--- config.mk ---
export PLATFORM = asap7
export DESIGN_NAME = mem_bus_responder
export DESIGN_NICKNAME = d
export VERILOG_FILES = /design/src/rtl/mem_bus_responder.sv
export SDC_FILE = /design/constraint.sdc
export NUM_CORES = 1
export LEC_CHECK = 0
export BUFFER_PORTS_ARGS = -buffer_cell BUFx2_ASAP7_75t_R
export CORE_MARGIN = 1.2
export CORE_UTILIZATION = 38
export CORNER = BC
export CTS_BUF_LIST = BUFx8_ASAP7_75t_R
export CTS_CLUSTER_DIAMETER = 10
export CTS_CLUSTER_SIZE = 28
export DETAILED_ROUTE_END_ITERATION = 7
export PLACE_DENSITY = 0.93
export SLEW_MARGIN = 5
export SYNTH_ARGS = -nofsm -noshare
export SYNTH_HDL_FRONTEND = slang
export SYNTH_SLANG_ARGS = --single-unit
--- constraint.sdc ---
# times in ps, capacitances in fF
create_clock -name ph1 -period 190 [get_ports ph1]
set_input_delay 38 -clock ph1 [delete_from_list [all_inputs] [get_ports ph1]]
set_output_delay 38 -clock ph1 [all_outputs]
set_load 0.5 [all_outputs]
--- src/rtl/mem_bus_responder.sv ---
// Target side of the external memory bus: single and 4-beat wrapping
// bursts with programmable wait states, driving a 1-cycle-latency SRAM.
module mem_bus_responder #(
  parameter int MEM_AW      = 10,
  parameter int WAIT_STATES = 2,
  parameter int CNT_W       = 4
) (
  input  logic              ph1,
  input  logic              reset_b,
  input  logic              req,
  input  logic              rw,
  input  logic              burst,
  input  logic [31:0]       adr,
  input  logic [31:0]       wdata,
  input  logic [3:0]        bytemask,
  output logic              ack,
  output logic              done,
  output logic [31:0]       rdata,
  output logic              busy,
  output logic              mem_en,
  output logic              mem_we,
  output logic [MEM_AW-1:0] mem_adr,
  output logic [31:0]       mem_wdata,
  output logic [3:0]        mem_be,
  input  logic [31:0]       mem_rdata
);

  typedef enum logic [1:0] {
    S_IDLE,
    S_WAIT,
    S_ACCESS,
    S_RESP
  } state_e;

  localparam logic [CNT_W-1:0] WLOAD =
    (WAIT_STATES > 0) ? CNT_W'(WAIT_STATES - 1) : '0;

  state_e            state_q, state_d;
  logic [CNT_W-1:0]  wcnt_q, wcnt_d;
  logic [1:0]        beat_q, beat_d;
  logic [MEM_AW-1:0] base_q, base_d;
  logic              rw_q, rw_d;
  logic              burst_q, burst_d;

  // Byte offset and aliased high address bits are deliberately dropped.
  logic unused_adr;
  assign unused_adr = ^{adr[31:MEM_AW+2], adr[1:0]};

  always_ff @(posedge ph1 or negedge reset_b) begin
    if (!reset_b) begin
      state_q <= S_IDLE;
      wcnt_q  <= '0;
      beat_q  <= '0;
      base_q  <= '0;
      rw_q    <= 1'b0;
      burst_q <= 1'b0;
    end else begin
      state_q <= state_d;
      wcnt_q  <= wcnt_d;
      beat_q  <= beat_d;
      base_q  <= base_d;
      rw_q    <= rw_d;
      burst_q <= burst_d;
    end
  end

  always_comb begin
    state_d   = state_q;
    wcnt_d    = wcnt_q;
    beat_d    = beat_q;
    base_d    = base_q;
    rw_d      = rw_q;
    burst_d   = burst_q;
    ack       = 1'b0;
    done      = 1'b0;
    rdata     = '0;
    mem_en    = 1'b0;
    mem_we    = 1'b0;
    mem_adr   = '0;
    mem_wdata = '0;
    mem_be    = '0;
    busy      = (state_q != S_IDLE);
    unique case (state_q)
      S_IDLE: begin
        if (req) begin
          base_d  = adr[MEM_AW+1:2];
          rw_d    = rw;
          burst_d = burst;
          beat_d  = '0;
          if (WAIT_STATES == 0) begin
            state_d = S_ACCESS;
          end else begin
            state_d = S_WAIT;
            wcnt_d  = WLOAD;
          end
        end
      end
      S_WAIT: begin
        if (wcnt_q == '0) begin
          state_d = S_ACCESS;
        end else begin
          wcnt_d = wcnt_q - 1'b1;
        end
      end
      S_ACCESS: begin
        mem_en    = 1'b1;
        mem_we    = rw_q;
        // Low two bits wrap so bursts stay inside the 16-byte line.
        mem_adr   = {base_q[MEM_AW-1:2], base_q[1:0] + beat_q};
        mem_wdata = rw_q ? wdata : '0;
        mem_be    = rw_q ? bytemask : 4'b1111;
        state_d   = S_RESP;
      end
      S_RESP: begin
        ack   = 1'b1;
        rdata = rw_q ? '0 : mem_rdata;
        if (!burst_q || beat_q == 2'd3) begin
          done    = 1'b1;
          state_d = S_IDLE;
        end else begin
          beat_d  = beat_q + 1'b1;
          state_d = S_ACCESS;
        end
      end
    endcase
  end

endmodule

; ---- Yosys cells after proc, flatten, opt, wreduce, memory -nomap -nowiden
; Index checks and enable logic that the tools add are counted.
; Widths: inputs -> output; s select.
[op_classes]
eq_ne = 8
reduce_logical = 11
magnitude_cmp = 0
bitwise_logic = 0
div_mod_pow = 0
mux = 22
multipliers = 0
n_addsub = 3
shift = 0
[ops]
columns = operator, count
row1 = $mux 32, 4
row2 = $mux 4, 4
row3 = $mux 10, 1
row4 = $mux 2, 5
row5 = $ne 2x2->1 const B, 4
row6 = $pmux 2 s4, 1
row7 = $pmux 4 s2, 1
row8 = $eq 2x2->1 const B, 3
row9 = $reduce_and 3->1, 2
row10 = $reduce_bool 2->1, 3
row11 = $mux 1, 5
row12 = $logic_not 4->1, 1
row13 = $pmux 2 s2, 1
row14 = $reduce_and 2->1, 2
row15 = $sub 4x1->4 const B, 1
row16 = $add 2x1->2 const B, 1
row17 = $add 2x2->2, 1
row18 = $eq 2x1->1 const B, 1
row19 = $logic_not 2->1, 1
row20 = $logic_not 1->1, 1
row21 = $logic_or 1x1->1, 1
[word_totals]
ramBits = 0
input_bits = 105
mem_bits_ro = 0
ff_bits = 20
memories = 0
latchBits = 0
out_inout_bits = 83

; ---- Logic depth before layout (Yosys ltp)
[logic_depth]
depth_word = 4
depth_mapped = 5
depth_no_buf = 4

; ---- Least setup slack after synthesis
; Ideal clock, no wire load.
[synth_path]
path_type = reg-to-output
start = register state_q[1]
end = output port mem_wdata[0]
arrival_ps = 131.9
required_time_ps = 152.0
slack_ps = 20.1
path_stages_with_launch = 5
path_cell_list = DFFASRHQNx1 INVx2 AND3x2 BUFx2 AND2x2
[synth_between]
elab_chain_len = 2
[synth_rtl]
columns = item, line_no
row1 = from (decl), 38  ; state_e state_q, state_d;
row2 = from (signal assigned), 58  ; state_q <= state_d;
row3 = $eq 2x2->1, 83  ; unique case (state_q)
row4 = $mux 32, 83
row5 = to (decl), 23  ; output logic [31:0] mem_wdata,
; Every way passes these cells.

; ---- Worst setup path after layout
[layout_path]
start = register state_q[1]
end = output port mem_wdata[11]
; The elaborated chain is that of the path after synthesis.

==> impl_metrics.ini <==
[run_status]
status = finished, violations left
violations = negative setup slack

[logic_synthesis]
synth_common_cells = AND3x1 (35), AND2x2 (32), NOR2x1 (22), DFFASRHQNx1 (20)
ys_seq_elements = 20
synth_top_area_share_pct = 33.6
syn_area_um2 = 22.6
synth_top_cell_by_area = DFFASRHQNx1
postSynthAreaPerCell_um2 = 0.123
yosysSeqAreaShare_pct = 33.6
synth_area_leaders = DFFASRHQNx1 (34%), AND3x1 (14%), AND2x2 (12%)
synth.distinct_cells = 31
yosysWarnings = 1
syn_inst = 184
ys_async_sr_fraction_pct = 100
synthFlopType = DFFASRHQNx1
synth_most_common_cell = AND3x1

[clock_tree]
clock_latency_ps = 34
cts_buffers = 3
clock_sinks = 20
cts_root_buffer = BUFx8
cts.path.max_buffers = 2
h-tree-depth = 1
cts_tree = built
path_clk_slew_ps = 11

[placement]
io_buffers = 165
place_congestion = 0.563
dpl_worst_slack_ps = 4.16
hpwl_um = 635

[layout]
layout-drive-gt1-share_pct = 67.4
nets = 487
area_delta_synth_final_pct = 83.2
fillers = 273
antennaDiodeCount = 0

[power]
switching_share_pct = 37.3
p_switching_w = 0.000596
p_leak_nw = 27.2
clock_power_share_pct = 7.6
power_frac_seq_pct = 19.8
peakVddDrop_mv = 9.28
p_int_w = 0.00100
power_density_nw_per_um2 = 38700
p_comb_share_pct = 72.6

[global_routing]
grt_overflow_total = 0
grt_pass1_wl_um = 1180
grt_max_degree = 38
grt_pass1_vias = 2428
grtUsageTotal_pct = 8.99

[routing]
wl_um = 816
num_vias = 2519
detail-route-antenna-nets = 0
wl_m2_um = 258
drt-pass1-iter-count = 2
dr_wl_m4_um = 132
wl_per_cell_um = 1.88
drt_iter0_drc = 68
drc = 0
wl_m3_um = 359
viasPerCell = 5.80

[critical_path]
worst-endpoint-arrival_ps = 167
rrSetupSlack_ps = 5
crit_required_ps = 152
slowest_delay_ps = 48
crit_fanout = 8
crit_type = flop to output port
reg2reg_to = rw_q
critPathCaptureType = output port
slowest_stage = DFFASRHQNx1
reg2reg_from = state_q[0]
start_kind = flop
crit_chain = INVx2, AND3x4, BUFx6f, AND2x2, BUFx2
reg2reg_depth = 7

[timing]
slew_viol_final = 0
post-route-min-period_ps = 205
max-slew-margin-rel_pct = 79.2
fin_ws_ps = -15.0
tightestPinTransition_ps = 66.6
timing.fmax_ghz = 4.88
skew_ps = 1.17
rsz0062_at_grt = yes
fin_tns_setup_ps = -941
hold_viol_final = 0
setup_violations = 77
fin_crit_sh_pct = 108

[floorplanning]
die_w_um = 10.1
io_pins = 188
start_util_pct = 40.6
die-area_um2 = 102
row_count = 27
core_area_um2 = 55.5
die_h_um = 10.1

[run]
maxCapViolCount = 0

[worst_hold_path]
hp-class = primary input to asynchronous set/reset pin
## repair_timing
item	4_1_cts	5_1_grt
setup buffers	11	3
resized for setup	71	26
hold endpoints to repair	0	0
pin swaps	7	7
cloned	3	0
hold buffers	0	0
setup endpoints to repair	83	83
## worst max-delay path, delay by kind of cell, from the launching register on
family,cells,cell delay (ps)
flip-flops,1,48
buffers and inverters,3,43
AND/OR/NAND/NOR,2,41
## state kept, by name, summed over array words and instances, names as in the netlist
signal	count
wcnt_q	4
burst_q	1
base_q	10
state_q	2
beat_q	2
rw_q	1
## metrics by stage
step / hold slack, ps / power (W) / instances / util, % / instance area [µm²]
6_report: 11.3 / 0.00160 / 434 / 74.4 / 41.3
2_1_floorplan: 21.1 / 0.000925 / 203 / - / 23.4
4_1_cts: 13.4 / 0.00153 / 432 / 72.2 / 40.1
3_3_place_gp: 48.0 / 0.00119 / 415 / 65.7 / 36.5
5_1_grt: 11.6 / 0.00166 / 434 / 74.4 / 41.3
3_5_place_dp: 48.3 / 0.00120 / 415 / 65.7 / 36.5
## logic make-up (layout without fill, tap and decap cells)
| family | Yosys count | count (layout) | share of synthesized area, % |
|---|---|---|---|
| and+or+nand+nor | 107 | 107 | 42.6 |
| DFF | 20 | 20 | 33.6 |
| AOI/OAI and AO/OA | 27 | 27 | 12.9 |
| other | 1 | 20 | 0.194 |
| buffers and inverters | 27 | 204 | 9.31 |
| xor gates and xnor gates | 2 | 2 | 1.42 |
## worst max-delay path by stage
stage / startpoint / to / slack [ps]
finish: state_q[1] / mem_wdata[11] / -15
global route: state_q[1] / mem_wdata[27] / -21
CTS: state_q[1] / mem_wdata[31] / -14
detailed placement: state_q[0] / mem_wdata[31] / 4
global placement: state_q[0] / mem_wdata[31] / 5
floorplan: state_q[1] / mem_wdata[0] / 20
## power groups by stage
stage          clock network, W  logic (W)  registers (W)
3_5_place_dp                  0   0.000876       0.000327
3_3_place_gp                  0   0.000862       0.000326
2_1_floorplan                 0   0.000614       0.000311
4_1_cts                0.000121    0.00110       0.000315
6_report               0.000122    0.00116       0.000316
5_1_grt                0.000126    0.00121       0.000322
## cell type report
type	instances	area (µm²)	share of cell area, %
Timing Repair Buffer	190	16.2	39.3
Sequential cell	20	7.58	18.3
Clock buffer	3	0.525	1.27
Tie cell	20	0.875	2.12
Multi-Input combinational cell	136	14.0	33.8
Inverter	11	0.554	1.34
Tap cell	54	1.57	3.81
## metal layers
layer  share of wire, %  vias to the layer above  global-route usage, %
M7                    0                        -                      0
M5                  8.0                        0                   4.81
M1                    -                      984                      -
M6                    0                        0                      0
M2                   32                     1228                   17.5
M4                   16                       79                   4.64
M3                   44                      228                   17.3
## placed cells by master (no fill, tap or decap), drive strengths merged
cell / count
AND2: 32
AOI211: 2
OA21: 6
AO21: 13
INV: 11
AND5: 1
NAND2: 5
OA211: 3
NOR2: 23
OR4: 5
TIEHI: 20
AOI21: 1
OAI21: 1
OR3: 3
XOR2: 1
XNOR2: 1
BUF: 193
AND3: 36
OR2: 1
AO32: 1
AND4: 1
DFFASRHQN: 20
Note: power is estimated with default switching activity, not from simulation.
